## src/rtl/game_pkg.sv

```systemverilog
`default_nettype none
// ============================================================================
//  Package : game_pkg
//  Shared types and constants for the whack-a-mole round sequencer:
//  state encoding, display colour codes, and the LFSR seed/tap mask.
//  Revision: 1.0
// ============================================================================
package game_pkg;

  // Round sequencer states
  typedef enum logic [2:0] {
    IDLE     = 3'd0,
    SPAWN    = 3'd1,
    WAIT_HIT = 3'd2,
    BOOM     = 3'd3,
    MISS     = 3'd4,
    OVER     = 3'd5
  } state_t;

  // Display colour codes; OFF is never shown while the display is enabled
  localparam logic [1:0] OFF = 2'b00;
  localparam logic [1:0] C1  = 2'b01;
  localparam logic [1:0] C2  = 2'b10;
  localparam logic [1:0] C3  = 2'b11;

  // 8-bit Fibonacci LFSR, taps 8,6,5,4 -> bit positions 7,5,4,3
  localparam logic [7:0] LFSR_SEED = 8'hA5;
  localparam logic [7:0] LFSR_TAPS = 8'hB8;

  // One LFSR advance: shift left, feedback parity of tapped bits into bit 0
  function automatic logic [7:0] lfsr_next(input logic [7:0] q);
    return {q[6:0], ^(q & LFSR_TAPS)};
  endfunction

  // Colour rotation C1 -> C2 -> C3 -> C1; OFF is folded back to C1
  function automatic logic [1:0] color_next(input logic [1:0] c);
    return ((c == C3) || (c == OFF)) ? C1 : (c + 2'd1);
  endfunction

endpackage
`default_nettype wire

```

## src/rtl/mole_round_ctrl_lfsr8.sv

```systemverilog
`default_nettype none
// ============================================================================
//  Module  : lfsr8
//  Free-running 8-bit Fibonacci LFSR. Advances once per cycle, or twice
//  when step2 is high. A non-zero seed keeps it out of the all-zero state.
//  Revision: 1.0
// ============================================================================
module lfsr8
  import game_pkg::*;
(
  input  logic       clk,
  input  logic       rst,
  input  logic       step2,
  output logic [7:0] q
);

  logic [7:0] r_q;
  logic [7:0] w_one;
  logic [7:0] w_two;

  assign w_one = lfsr_next(r_q);
  assign w_two = lfsr_next(w_one);
  assign q     = r_q;

  // Shift register: one step normally, two steps when the extra advance is requested
  always_ff @(posedge clk) begin
    if (rst) begin
      r_q <= LFSR_SEED;
    end else begin
      r_q <= step2 ? w_two : w_one;
    end
  end

endmodule
`default_nettype wire

```

## src/rtl/mole_round_ctrl.sv

```systemverilog
`default_nettype none
// ============================================================================
//  Module  : mole_round_ctrl
//  Round sequencer for the 4x4 whack-a-mole game. Spawns a pseudo-random
//  target, times the response window, runs the boom animation on a hit,
//  deducts a life on a miss/timeout, and tracks score and lives.
//  Revision: 1.0
// ============================================================================
module mole_round_ctrl
  import game_pkg::*;
#(
  parameter int unsigned WIN_INIT = 20_000_000,
  parameter int unsigned WIN_STEP = 2_000_000,
  parameter int unsigned WIN_MIN  = 4_000_000,
  parameter int unsigned GAP      = 5_000_000,
  parameter int unsigned LIVES    = 3
) (
  input  logic       clk,
  input  logic       rst,
  input  logic       start,
  input  logic       key_valid,
  input  logic [3:0] key_pos,
  input  logic       finish_boom,
  output logic       disp_en,
  output logic [3:0] pos,
  output logic [1:0] color,
  output logic       show_boom,
  output logic [7:0] score,
  output logic [2:0] lives,
  output logic       game_over
);

  localparam logic [24:0] c_WIN_INIT   = 25'(WIN_INIT);
  localparam logic [24:0] c_WIN_STEP   = 25'(WIN_STEP);
  localparam logic [24:0] c_WIN_MIN    = 25'(WIN_MIN);
  localparam logic [24:0] c_GAP_LOAD   = 25'(GAP - 1);
  localparam logic [25:0] c_WIN_THRESH = 26'(WIN_MIN) + 26'(WIN_STEP);
  localparam logic [2:0]  c_LIVES      = 3'(LIVES);

  state_t      r_state;
  state_t      w_state_nxt;
  logic        r_first;      // high during the first cycle spent in a state
  logic [24:0] r_cnt;        // window / gap down-counter
  logic [24:0] r_window;     // current response window
  logic [1:0]  r_hits;       // hits modulo 4, drives window shrink
  logic [7:0]  r_score;
  logic [2:0]  r_lives;
  logic [3:0]  r_pos;
  logic [1:0]  r_color;
  logic        r_disp_en;
  logic        r_show_boom;
  logic        r_game_over;

  logic [7:0]  w_lfsr;
  logic [3:0]  w_cand;
  logic [3:0]  w_lfsr_hi_unused;
  logic        w_reload;
  logic        w_take;
  logic        w_score_evt;
  logic        w_miss_evt;
  logic [2:0]  w_lives_after;
  logic [24:0] w_win_dec;

  lfsr8 u_lfsr8 (
    .clk   (clk),
    .rst   (rst),
    .step2 (r_state == SPAWN),
    .q     (w_lfsr)
  );

  assign {w_lfsr_hi_unused, w_cand} = w_lfsr;

  // First-cycle actions of BOOM and MISS
  assign w_score_evt   = (r_state == BOOM) && r_first;
  assign w_miss_evt    = (r_state == MISS) && r_first;
  assign w_lives_after = w_miss_evt ? (r_lives - 3'd1) : r_lives;

  // Shrunk window, clamped at the floor without wrapping below zero
  assign w_win_dec = ({1'b0, r_window} >= c_WIN_THRESH) ? (r_window - c_WIN_STEP) : c_WIN_MIN;

  // Next-state decode plus the reload/latch strobes that accompany transitions
  always_comb begin
    w_state_nxt = r_state;
    w_reload    = 1'b0;
    w_take      = 1'b0;
    case (r_state)
      IDLE, OVER: begin
        if (start) begin
          w_state_nxt = SPAWN;
          w_reload    = 1'b1;
        end
      end
      SPAWN: begin
        if (w_cand != r_pos) begin
          w_state_nxt = WAIT_HIT;
          w_take      = 1'b1;
        end
      end
      WAIT_HIT: begin
        // A key in the final window cycle takes priority over the timeout
        if (key_valid) begin
          w_state_nxt = (key_pos == r_pos) ? BOOM : MISS;
        end else if (r_cnt == 25'd0) begin
          w_state_nxt = MISS;
        end
      end
      BOOM: begin
        if (!r_first && finish_boom) begin
          w_state_nxt = SPAWN;
        end
      end
      MISS: begin
        if (r_cnt == 25'd0) begin
          w_state_nxt = (w_lives_after == 3'd0) ? OVER : SPAWN;
        end
      end
      default: begin
        w_state_nxt = IDLE;
      end
    endcase
  end

  // State register and first-cycle marker
  always_ff @(posedge clk) begin
    if (rst) begin
      r_state <= IDLE;
      r_first <= 1'b0;
    end else begin
      r_state <= w_state_nxt;
      r_first <= (w_state_nxt != r_state);
    end
  end

  // Down-counter: loaded with window-1 on spawn and GAP-1 on MISS entry, so
  // the state lasts exactly that many cycles before the zero test fires
  always_ff @(posedge clk) begin
    if (rst) begin
      r_cnt <= 25'd0;
    end else if (w_take) begin
      r_cnt <= r_window - 25'd1;
    end else if ((w_state_nxt == MISS) && (r_state != MISS)) begin
      r_cnt <= c_GAP_LOAD;
    end else if (((r_state == WAIT_HIT) || (r_state == MISS)) && (r_cnt != 25'd0)) begin
      r_cnt <= r_cnt - 25'd1;
    end
  end

  // Score, lives, hit counter and window, reloaded at the start of each game
  always_ff @(posedge clk) begin
    if (rst || w_reload) begin
      r_score  <= 8'd0;
      r_lives  <= c_LIVES;
      r_hits   <= 2'd0;
      r_window <= c_WIN_INIT;
    end else begin
      if (w_score_evt) begin
        if (r_score != 8'hFF) begin
          r_score <= r_score + 8'd1;
        end
        r_hits <= r_hits + 2'd1;
        if (r_hits == 2'd3) begin
          r_window <= w_win_dec;
        end
      end
      if (w_miss_evt) begin
        r_lives <= w_lives_after;
      end
    end
  end

  // Target cell and colour, latched when a spawn candidate is accepted
  always_ff @(posedge clk) begin
    if (rst) begin
      r_pos   <= 4'd0;
      r_color <= C3;
    end else if (w_take) begin
      r_pos   <= w_cand;
      r_color <= color_next(r_color);
    end
  end

  // Display controls registered from the next state so they track it exactly
  always_ff @(posedge clk) begin
    if (rst) begin
      r_disp_en   <= 1'b0;
      r_show_boom <= 1'b0;
      r_game_over <= 1'b0;
    end else begin
      r_disp_en   <= (w_state_nxt == WAIT_HIT) || (w_state_nxt == BOOM);
      r_show_boom <= (w_state_nxt == BOOM);
      r_game_over <= (w_state_nxt == OVER);
    end
  end

  assign disp_en   = r_disp_en;
  assign pos       = r_pos;
  assign color     = r_color;
  assign show_boom = r_show_boom;
  assign score     = r_score;
  assign lives     = r_lives;
  assign game_over = r_game_over;

endmodule
`default_nettype wire
```

## config.mk

```make
export PLATFORM = asap7
export DESIGN_NAME = mole_round_ctrl
export DESIGN_NICKNAME = d
export VERILOG_FILES = /design/src/rtl/game_pkg.sv /design/src/rtl/mole_round_ctrl_lfsr8.sv /design/src/rtl/mole_round_ctrl.sv
export SDC_FILE = /design/constraint.sdc
export NUM_CORES = 1
export LEC_CHECK = 0
export ABC_AREA = 1
export ABC_CLOCK_PERIOD_IN_PS = 340
export BUFFER_PORTS_ARGS = -buffer_cell BUFx2_ASAP7_75t_R
export CAP_MARGIN = 5
export CORE_MARGIN = 0.75
export CORE_UTILIZATION = 50
export CORNER = TC
export CTS_BUF_LIST = BUFx16f_ASAP7_75t_R
export DETAILED_ROUTE_END_ITERATION = 7
export GPL_TIMING_DRIVEN = 0
export MAX_ROUTING_LAYER = M5
export PLACE_DENSITY_LB_ADDON = 0.2
export SYNTH_ARGS = -nofsm -noshare
export SYNTH_HDL_FRONTEND = slang
export SYNTH_SLANG_ARGS = --single-unit
```

## constraint.sdc

```tcl
# times in ps, capacitances in fF
create_clock -name clk -period 340 [get_ports clk]
set_clock_uncertainty 5 [all_clocks]
set_input_delay 17 -clock clk [delete_from_list [all_inputs] [get_ports clk]]
set_output_delay 17 -clock clk [all_outputs]
set_load 1 [all_outputs]
```

## Yosys cells after proc, flatten, opt, wreduce, memory -nomap -nowiden

Cells that the tools add are included.
W data, S select, Z words.

| storage, ports and cells | value |
|---|---|
| register bits after elaboration | 84 |
| word-level logic and storage cells | 78 |
| output and inout port bits | 20 |

| operators by class | value |
|---|---|
| $lt $le $gt $ge | 1 |
| reduce and logical (&&, ||, !) cells | 21 |
| muxes and demuxes | 20 |
| add/sub/neg operators | 7 |
| eq/ne operators | 16 |

Operator list:

| cell | count |
|---|---|
| $mux W25 | 4 |
| $sub A25 B1 Y25 const B | 2 |
| $mux W3 | 9 |
| $ge A25 B23 Y1 const B | 1 |
| $logic_not A25 Y1 | 1 |
| $reduce_bool A25 Y1 | 1 |
| $sub A25 B21 Y25 const B | 1 |
| $reduce_xor A8 Y1 | 2 |
| $pmux W3 S5 | 1 |
| $eq A3 B2 Y1 const B | 4 |
| $eq A3 B3 Y1 const B | 4 |
| $add A8 B1 Y8 const B | 1 |
| $mux W8 | 1 |
| $ne A8 B8 Y1 const B | 1 |
| $logic_not A3 Y1 | 2 |
| $logic_and A1 B1 Y1 | 5 |
| $add A2 B1 Y2 const B | 2 |
| $eq A2 B2 Y1 const B | 2 |
| $eq A4 B4 Y1 | 1 |
| $logic_or A1 B1 Y1 | 4 |
| $mux W1 | 4 |
| $ne A4 B4 Y1 | 1 |
| $reduce_and A2 Y1 | 2 |
| $eq A3 B1 Y1 const B | 1 |
| other kinds (8) | 8 |

## Logic depth before layout (Yosys ltp)

Gate-level depths: netlist (run 1).

| logic depth | value |
|---|---|
| word-level depth | 11 |
| depth in mapped cells | 12 |
| mapped depth without buffers | 11 |

## Modules after synthesis

From an unflattened synthesis (run 1), not the netlist that was laid out.

| second synthesis, totals | value |
|---|---|
| cells, all modules | 627 |
| area total of the unflattened synthesis | 76.210 um2 |

Modules (own cells, without submodules):

| module | area an instance (um2) | instances | cells each |
|---|---|---|---|
| mole_round_ctrl | 70.538 | 1 | 584 |
| lfsr8 | 5.672 | 1 | 43 |

## Worst setup path before layout (run 1)

No wires, ideal clock.

| timing | value |
|---|---|
| path type | register to register |
| from | register r_state[2] |
| to | register r_window[24] |
| library setup time | 21.1 ps |
| arrival time | 312.5 ps |
| slack | 1.3 ps |
| period minus slack after synthesis | 338.7 ps |
| cell stages (with the launch flop) | 12 |
| required time | 313.9 ps |
| path through | DFFHQNx1 -> INVx1 -> NOR2x1 -> NAND2x1 -> NOR2x1 -> NAND2x1 -> NOR2x1 -> BUFx3 -> NAND3x1 -> NOR2x1 -> AND2x2 -> OAI21x1 |

| on the way | value |
|---|---|
| longest elaborated chain between the ends | 4 |

Ends and longest elaborated chain:

| item | RTL line | source |
|---|---|---|
| start, declared | mole_round_ctrl.sv:40 | `state_t r_state;` |
| start signal, assigned | mole_round_ctrl.sv:129 | `r_state <= w_state_nxt;` |
| $eq A3 B3 Y1 / $logic_not A3 Y1 (equally long branches) | mole_round_ctrl.sv:86 | `case (r_state)` |
| $reduce_or A2 Y1 | mole_round_ctrl.sv:86 |  |
| $mux W1 | mole_round_ctrl.sv:86 |  |
| $logic_or A1 B1 Y1 | mole_round_ctrl.sv:150 | `if (rst \|\| w_reload) begin` |
| end signal, assigned | mole_round_ctrl.sv:154 | `r_window <= c_WIN_INIT;` |
| end signal, assigned | mole_round_ctrl.sv:162 | `r_window <= w_win_dec;` |
| end, declared | mole_round_ctrl.sv:44 | `logic [24:0] r_window;` |

Parallel ways exist; a longest one is shown, timed or not.
A chain may end at the register's enable or synchronous reset.

## Final worst setup path (run 1)

| timing | value |
|---|---|
| from | register r_state[2] |
| to | register r_cnt[21] |

| on the way | value |
|---|---|
| longest elaborated chain between the ends | 11 |

Ends and longest elaborated chain:

| item | RTL line | source |
|---|---|---|
| $eq A3 B3 Y1 | mole_round_ctrl.sv:75, mole_round_ctrl.sv:86, mole_round_ctrl.sv:143 |  |
| $logic_and A1 B1 Y1 | mole_round_ctrl.sv:75 | `assign w_miss_evt = (r_state == MISS) && r_first;` |
| $mux W3 | mole_round_ctrl.sv:76 | `assign w_lives_after = w_miss_evt ? (r_lives - 3'd1) : r_lives;` |
| $logic_not A3 Y1 | mole_round_ctrl.sv:114 | `w_state_nxt = (w_lives_after == 3'd0) ? OVER : SPAWN;` |
| $mux W3 | mole_round_ctrl.sv:114 |  |
| $mux W3 | mole_round_ctrl.sv:113 | `if (r_cnt == 25'd0) begin` |
| $pmux W3 S5 | mole_round_ctrl.sv:86 |  |
| $eq A3 B3 Y1 | mole_round_ctrl.sv:141 | `end else if ((w_state_nxt == MISS) && (r_state != MISS)) begin` |
| $logic_and A1 B1 Y1 | mole_round_ctrl.sv:141 |  |
| $mux W25 | mole_round_ctrl.sv:141 |  |
| $mux W25 | mole_round_ctrl.sv:139 | `end else if (w_take) begin` |
| end signal, assigned | mole_round_ctrl.sv:140 | `r_cnt <= r_window - 25'd1;` |
| end signal, assigned | mole_round_ctrl.sv:142 | `r_cnt <= c_GAP_LOAD;` |
| end signal, assigned | mole_round_ctrl.sv:144 | `r_cnt <= r_cnt - 25'd1;` |
| end, declared | mole_round_ctrl.sv:43 | `logic [24:0] r_cnt;` |

Parallel ways exist; a longest one is shown, timed or not.

==> metrics.csv, run 1 <==
metric;value;unit
nNetsFinal;686;
slowest_stage;DFFHQNx1;
cts_buffers;9;
path_buf_inv;4;
io_pins;29;
clk_pin_slew;11;ps
antenna_cells;0;
fp.dieArea;185;um2
wirelength;1310;um
synth_top_area_share;30.3;%
cap_violations;0;
hold_path_class;in -> reg;
fin_crit;330;ps
fp-row-count;44;
period_share;97.2;%
crit_arrival;358;ps
cpPeakStageDelay;56;ps
worstHoldStart;rst;
swShare;38.0;%
setup_viol;0;
clkLatencyLatePin;48;ps
crit_required;368;ps
min_to;u_lfsr8.q[5];
worstHoldPathCells;4;
core_area;143;um2
dp_hpwl;969;um
first_iter_violations;42;
crit_chain;INVx2, BUFx3, AND3x2, NOR2x1, AO21x2, INVx3, NOR2x2, BUFx6f, AO21x1, AOI21x1;
drc_errors;0;
cts.sinks;76;
cts_hold_buffers;0;
synth.distinct_cells;29;
wl_m2;537;um
io_buffer_count;28;
postSynthRegisterBits;76;
drv_slew;0;
p_per_area;17300;nW/um2
worstReg2RegEnd;r_cnt[21];
critical_path.startpoint;r_state[2];
crit_type;reg -> reg;
layout-drive-gt1-share;32.8;%
nFillCells;779;
yosysTopAreaCell;DFFHQNx1;
final_util;59.2;%
setup_tns;0;ps
mostFrequentLayoutCell;DFFHQNx1;
tritoncts;done;
relSlewSlack;65.6;%
syn_area;73.1;um2
yosysSeqAreaShare;30.3;%
reg2reg_from;r_state[2];
synthTopCellsByArea;DFFHQNx1 30%, NAND2x1 9.2%, AOI21x1 8.1%;
rrSetupSlack;10;ps
h-tree-depth;3;
vias;5031;
gp_congestion;0.627;
m4_length;72;um
pwr-share-clk;20.7;%
grt_max_degree;13;
p_sw;0.556;mW
ys_warn_count;1;
crit_path_end_kind;register;
p_comb_share;49.6;%
grt_overflow;0;
layout_common_cells;76 x DFFHQNx1, 72 x NAND2x1, 65 x INVx1;
p_leak;80.0;nW
fp.dieW;13.6;um
initial_core_util;51.1;%
post_drt_wl_per_cell;1.70;um
syn-instance-count;607;
worst_pin_slew;110;ps
grt_pass1_wl;2160;um
syn_avg_cell_area;0.121;um2
power.share.sequential;29.7;%
fmax;3030;MHz
root_buffer;BUFx16f;
ctsLongestPathBuffers;2;
irDropWorstVdd;5.03;mV
postRouteAntennaNets;0;
first_pass_iters;4;
cpLargestDelayFamily;buffers and inverters;
power.total;1.46;mW
synth_fp_nets;616;
status;complete, no violations;
crit_fanout;5;
area_delta_synth_final;15.7;%
r2r_cells;10;
cp-start-kind;register;
internal_power;0.905;mW
die_h;13.6;um
hold_viol_final;0;
grt_usage;11.9;%
viasPerCell;6.53;
grt_pass1_vias;4791;
dr_wl_m3;661;um
-- stage by stage --
stage | setup WS, ps | std cells | area [um2] | hold WS [ps]
floorplan | 1.33 | 607 | 73.1 | 46.3
global placement | -40.8 | 723 | 77.8 | 50.3
detailed placement | -41.4 | 723 | 77.8 | 50.9
CTS | 0.902 | 751 | 82.6 | 24.5
global route | -0.903 | 770 | 84.6 | 28.2
finish | 9.62 | 770 | 84.6 | 26.0
-- power by group through the flow --
stage,logic [mW],registers [mW],clock network (mW)
2_1_floorplan,0.591,0.439,0
3_3_place_gp,0.645,0.447,0
3_5_place_dp,0.650,0.448,0
4_1_cts,0.683,0.438,0.305
5_1_grt,0.761,0.438,0.314
6_report,0.725,0.434,0.302
-- how the worst max path moves through the flow --
stage,endpoint,slack (ps),cells after the start
after floorplan,r_window[24],1,11
after global placement,r_cnt[22],-41,11
after detailed placement,r_cnt[21],-41,11
after CTS,r_cnt[14],0.9,12
after global routing,r_cnt[23],-0.9,11
final,r_cnt[21],10,10
-- routing by layer --
| metal | vias to the layer above | part of all wire [%] | GRT usage [%] |
|---|---|---|---|
| M5 | 0 | 2.9 | 2.59 |
| M2 | 2715 | 41 | 21.1 |
| M3 | 174 | 50 | 19.0 |
| M7 | - | 0 | - |
| M1 | 2106 | - | - |
| M6 | 0 | 0 | - |
| M4 | 36 | 5.5 | 1.77 |
-- registers in the layout, indices dropped and copies added, names as in the netlist --
signal	count
r_cnt	25
r_window	18
score	8
u_lfsr8.q	8
pos	4
lives	3
r_state	3
color	2
r_hits	2
game_over	1
r_first	1
show_boom	1
-- timing repair --
| action | in CTS | in global routing |
|---|---|---|
| gates cloned | 1 | 1 |
| pin swaps | 5 | 4 |
| endpoints found under the setup margin | 39 | 34 |
| resized for setup | 9 | 12 |
| setup buffers | 11 | 18 |
| hold endpoints to repair | 0 | 0 |
-- cell usage after synthesis (all sizes together) --
master  count
AND2       26
AND3       24
AND4        8
AO21       53
AOI21      51
AOI211      2
AOI22       2
BUF        23
DFFHQN     76
INV        72
NAND2      77
NAND3      10
NOR2       61
NOR3        4
OA21       34
OAI21      23
OR2         5
OR3        13
OR4         1
XNOR2      11
XOR2       31
-- tightest hold or removal path, cell delays in order --
cell     delay (ps)
BUFx2            18
INVx1            23
OAI21x1          12
AO21x1           19
-- kinds of logic after synthesis --
logic type	after synthesis	share of synthesized area, %
AO/OA/AOI/OAI	165	23.8
XOR/XNOR	42	9.21
buffers and inverters	95	7.45
flip-flops	76	30.3
AND/OR/NAND/NOR	229	29.3
-- layout make-up --
type | instances | area, um2 | share of cell area, %
Clock inverter | 7 | 0.423 | 0.500
Timing Repair Buffer | 59 | 4.93 | 5.82
Tap cell | 88 | 2.57 | 3.03
Inverter | 72 | 3.38 | 4.00
Clock buffer | 9 | 2.89 | 3.41
Buffer | 23 | 2.23 | 2.64
Sequential cell | 76 | 22.2 | 26.2
Multi-Input combinational cell | 436 | 46.0 | 54.4
Note: power is estimated with default switching activity, not from simulation.
==> inputs of run 2 (changes only) <==
--- a/config.mk
+++ b/config.mk
@@ -6,13 +6,14 @@
 export NUM_CORES = 1
 export LEC_CHECK = 0
 export ABC_AREA = 1
-export ABC_CLOCK_PERIOD_IN_PS = 340
+export ABC_CLOCK_PERIOD_IN_PS = 395
 export BUFFER_PORTS_ARGS = -buffer_cell BUFx2_ASAP7_75t_R
 export CAP_MARGIN = 5
 export CORE_MARGIN = 0.75
 export CORE_UTILIZATION = 50
 export CORNER = TC
 export CTS_BUF_LIST = BUFx16f_ASAP7_75t_R
+export CTS_CLUSTER_DIAMETER = 40
 export DETAILED_ROUTE_END_ITERATION = 7
 export GPL_TIMING_DRIVEN = 0
 export MAX_ROUTING_LAYER = M5
==> constraint.sdc (replaced) <==
# times in ps, capacitances in fF
create_clock -name clk -period 395 [get_ports clk]
set_clock_uncertainty 5 [all_clocks]
set_input_delay 19.75 -clock clk [delete_from_list [all_inputs] [get_ports clk]]
set_output_delay 19.75 -clock clk [all_outputs]
set_load 1 [all_outputs]
==> metrics.csv, run 2 (synthesis results as in run 1) <==
metric;value;unit
m4_length;65;um
grt_usage;11.7;%
irDropWorstVdd;4.22;mV
drv_slew;0;
cap_violations;0;
worstHoldPathCells;4;
fp-row-count;44;
viasPerCell;6.66;
use_m3;18.6;%
hold_viol_final;0;
setup_viol;0;
use_m4;1.77;%
area_delta_synth_final;10.8;%
core_area;143;um2
die_h;13.6;um
vias;4921;
worst_pin_slew;98.0;ps
place_area;77.8;um2
regArea;22.2;um2
grt_overflow;0;
antenna_cells;0;
rsz0062_at_grt;no;
crit_type;reg -> reg;
layout-drive-gt1-share;28.3;%
nFillCells;761;
crit_fanout;10;
gp_congestion;0.627;
clk_pin_slew;11;ps
crit_path_end_kind;register;
multiInputGateArea;45.5;um2
first_pass_iters;2;
stdcell_count;739;
slowest_stage;DFFHQNx1;
final_util;56.7;%
crit_arrival;398;ps
p_leak;73.6;nW
fin_crit;370;ps
hold_path_class;in -> reg;
clkLatencyLatePin;48;ps
wl_m2;517;um
post_drt_wl_per_cell;1.70;um
first_iter_violations;38;
fp.dieW;13.6;um
io_buffer_count;28;
path_buf_inv;2;
worstHoldStart;rst;
r2r_cells;10;
grt_pass1_wl;2120;um
place_ws;13.6;ps
power.total;1.20;mW
cp-start-kind;register;
layout_common_cells;77 x NAND2x1, 76 x DFFHQNx1, 65 x INVx1;
initial_core_util;51.1;%
fp.dieArea;185;um2
root_buffer;BUFx16f;
crit_chain;NAND2x1, NOR2x2, NAND2x1, NOR2x2, AO21x1, INVx3, NOR2x2, BUFx6f, AO21x1, AOI21x1;
timing.hold.ws;27.9;ps
gr-usage-m2;20.4;%
mostFrequentLayoutCell;NAND2x1;
period_share;93.6;%
relSlewSlack;69.4;%
cpPeakStageDelay;57;ps
reg2reg_from;r_cnt[1];
cpLargestDelayFamily;simple AND/OR/NAND/NOR gates;
setup_ws;25.1;ps
cpMostUsedCell;NOR2x2;
nNetsFinal;655;
io_pins;29;
reg_top3;r_cnt (25), r_window (18);
status;complete, no violations;
crit_required;423;ps
grt_max_degree;13;
largest_register;r_cnt;
wirelength;1250;um
critical_path.startpoint;r_cnt[1];
placed_cells;723;
postRouteAntennaNets;0;
dr_wl_m3;633;um
drc_errors;0;
final_area;81.1;um2
postCtsSetupBuffers;0;
fmax;2700;MHz
dp_hpwl;969;um
p_per_area;14800;nW/um2
h-tree-depth;3;
tritoncts;done;
grt_pass1_vias;4724;
ctsLongestPathBuffers;2;
largest_reg_flops;25;
cts_buffers;9;
cts.sinks;76;
setup_tns;0;ps
grt-busiest-layer;M2;
cp.depth;10;
==> run 2: path summary, 6_finish.rpt <==
kind,slack (ps),to
min,28,u_lfsr8.q[5]
max,25,r_cnt[21]
min reg2reg,50,u_lfsr8.q[7]
max reg2reg,25,r_cnt[21]
==> run 2: power by group <==
group | total (mW) | leakage (nW) | switching (mW) | internal [mW]
sequential | 0.379 | 16.8 | 0.0624 | 0.317
clock | 0.260 | 4.99 | 0.0990 | 0.161
combinational | 0.560 | 51.8 | 0.300 | 0.261
==> run 2: worst reg2reg max path: cells and delay by family, from the launching register on <==
family	cells	stage delay (ps)
DFF	1	57
AOI/OAI and AO/OA	3	94
and+or+nand+nor	5	145
buffers and inverters	2	55
==> run 2: what timing repair did <==
item / 4_1_cts / 5_1_grt
resized for setup: 0 / 1
hold buffers: 0 / 0
endpoints found under the setup margin: 0 / 3
==> run 2: layer usage <==
layer	vias to the layer above	part of all wire (%)
M7	-	0
M5	0	3.0
M1	2045	-
M4	39	5.2
M6	0	0
M2	2671	41
M3	166	50
==> run 2: cell type report <==
cell class	instances	area share (%)
multi-input combinational	436	56.2
clock inverter	7	0.521
tap	88	3.16
inverter	72	4.12
sequential	76	27.3
buffer	23	2.63
clock buffer	9	3.56
timing repair buffer	28	2.52
==> inputs of run 3 (changes only) <==
--- a/config.mk
+++ b/config.mk
@@ -15,7 +15,6 @@
 export CTS_BUF_LIST = BUFx16f_ASAP7_75t_R
 export CTS_CLUSTER_DIAMETER = 40
 export DETAILED_ROUTE_END_ITERATION = 7
-export GPL_TIMING_DRIVEN = 0
 export MAX_ROUTING_LAYER = M5
 export PLACE_DENSITY_LB_ADDON = 0.2
 export SYNTH_ARGS = -nofsm -noshare
==> metrics.csv, run 3 (synthesis results as in run 1) <==
metric;value;unit
postRouteAntennaNets;0;
final_util;57.2;%
core_area;143;um2
setup_viol;0;
placed_cells;716;
drv_slew;0;
p_leak;74.3;nW
crit_type;reg -> reg;
m4_length;64;um
postCtsSetupBuffers;0;
dp_hpwl;930;um
layout_common_cells;77 x NAND2x1, 76 x DFFHQNx1, 64 x INVx1;
layout-drive-gt1-share;27.6;%
rsz0062_at_grt;no;
grt_overflow;0;
post_drt_wl_per_cell;1.69;um
crit_required;433;ps
viasPerCell;6.65;
worst_pin_slew;132;ps
multiInputGateArea;45.5;um2
h-tree-depth;3;
largest_register;r_cnt;
crit_end;r_window[19];
relSlewSlack;58.7;%
initial_core_util;51.1;%
first_iter_violations;72;
fmax;2680;MHz
crit_arrival;411;ps
grt_pass1_wl;2110;um
stdcell_count;732;
grt_usage;11.6;%
reg2reg_from;r_state[2];
first_pass_iters;2;
grt_pass1_vias;4672;
fp.dieW;13.6;um
fin_crit;373;ps
crit_fanout;8;
r2r_cells;11;
wirelength;1240;um
largest_reg_flops;25;
reg_top3;r_cnt (25), r_window (18);
wl_m2;533;um
period_share;94.3;%
cts.sinks;76;
cp-start-kind;register;
ctsLongestPathBuffers;2;
fp-row-count;44;
status;complete, no violations;
grt_max_degree;31;
regArea;22.2;um2
worstReg2RegEnd;r_window[19];
cap_violations;0;
clkLatencyLatePin;49;ps
tritoncts;done;
root_buffer;BUFx16f;
area_delta_synth_final;11.8;%
irDropWorstVdd;5.51;mV
io_pins;29;
vias;4868;
mostFrequentLayoutCell;NAND2x1;
critical_path.startpoint;r_state[2];
drc_errors;0;
die_h;13.6;um
p_per_area;15500;nW/um2
fp.dieArea;185;um2
setup_tns;0;ps
crit_path_end_kind;register;
nNetsFinal;648;
cts_buffers;9;
dr_wl_m3;605;um
hold_viol_final;0;
cts_hold_buffers;0;
antenna_cells;0;
rrSetupSlack;22;ps
nFillCells;770;
hold_path_class;in -> reg;
gp_congestion;0.625;
clk_pin_slew;13;ps
cts-resized-gates;0;
io_buffer_count;28;
power.total;1.27;mW
## run 3: changes by cell type in the layout (fill, tap and decap cells not counted), moves of 3 or more
cell and delta:
BUFx3 +12, INVx2 -3, BUFx2 -16, BUFx16f +3
INVx3 -3
## run 3: worst max-delay path: stages (launching register included)
cell and delay, ps:
DFFHQNx1 57, INVx1 39, NOR2x1 25, NAND2x1 26, NOR2x1 21, NAND2x1 25, NOR2x1 32, INVx2 32
NOR2x1 25, NAND2x1 21, XOR2x2 31, OA21x2 23
## run 3: how the worst min path moves through the flow
| stage | from | end | slack, ps | depth (start not counted) |
|---|---|---|---|---|
| final | start | score[3] | 28 | 4 |
| after global placement | u_lfsr8.q[6] | u_lfsr8.q[7] | 50 | 1 |
| after CTS | rst | r_first | 28 | 2 |
| after global routing | start | score[4] | 31 | 4 |
| after floorplan | u_lfsr8.q[6] | u_lfsr8.q[7] | 48 | 1 |
| after detailed placement | u_lfsr8.q[6] | u_lfsr8.q[7] | 50 | 1 |
## run 3: stage by stage
step	hold slack (ps)	instance area [um2]	setup WS (ps)
final	28.5	81.8	22.5
after global routing	31.4	81.8	4.61
after CTS	27.8	81.8	23.4
after detailed placement	49.6	77.1	22.7
after global placement	49.5	77.1	24.7
after floorplan	47.9	73.1	56.3
## run 3: final cells by class
cell class	count	share of cell area (%)
clock buffer	12	4.71
clock inverter	4	1.05
tap	88	3.14
timing repair buffer	44	4.28
sequential	76	27.1
inverter	72	4.06
multi-input combinational	436	55.7
## run 3: per-layer routing
metal,vias up,global-route usage (%),share of wire [%]
M7,-,-,0
M6,0,-,0
M5,0,2.20,2.7
M4,40,2.23,5.2
M3,156,17.9,49
M2,2641,20.7,43
M1,2031,-,-
## run 3: power breakdown
part / internal (mW) / leakage, nW / switching (mW)
clock: 0.215 / 6.70 / 0.115
combinational: 0.259 / 50.8 / 0.301
sequential: 0.316 / 16.8 / 0.0604
total: 0.789 / 74.3 / 0.476
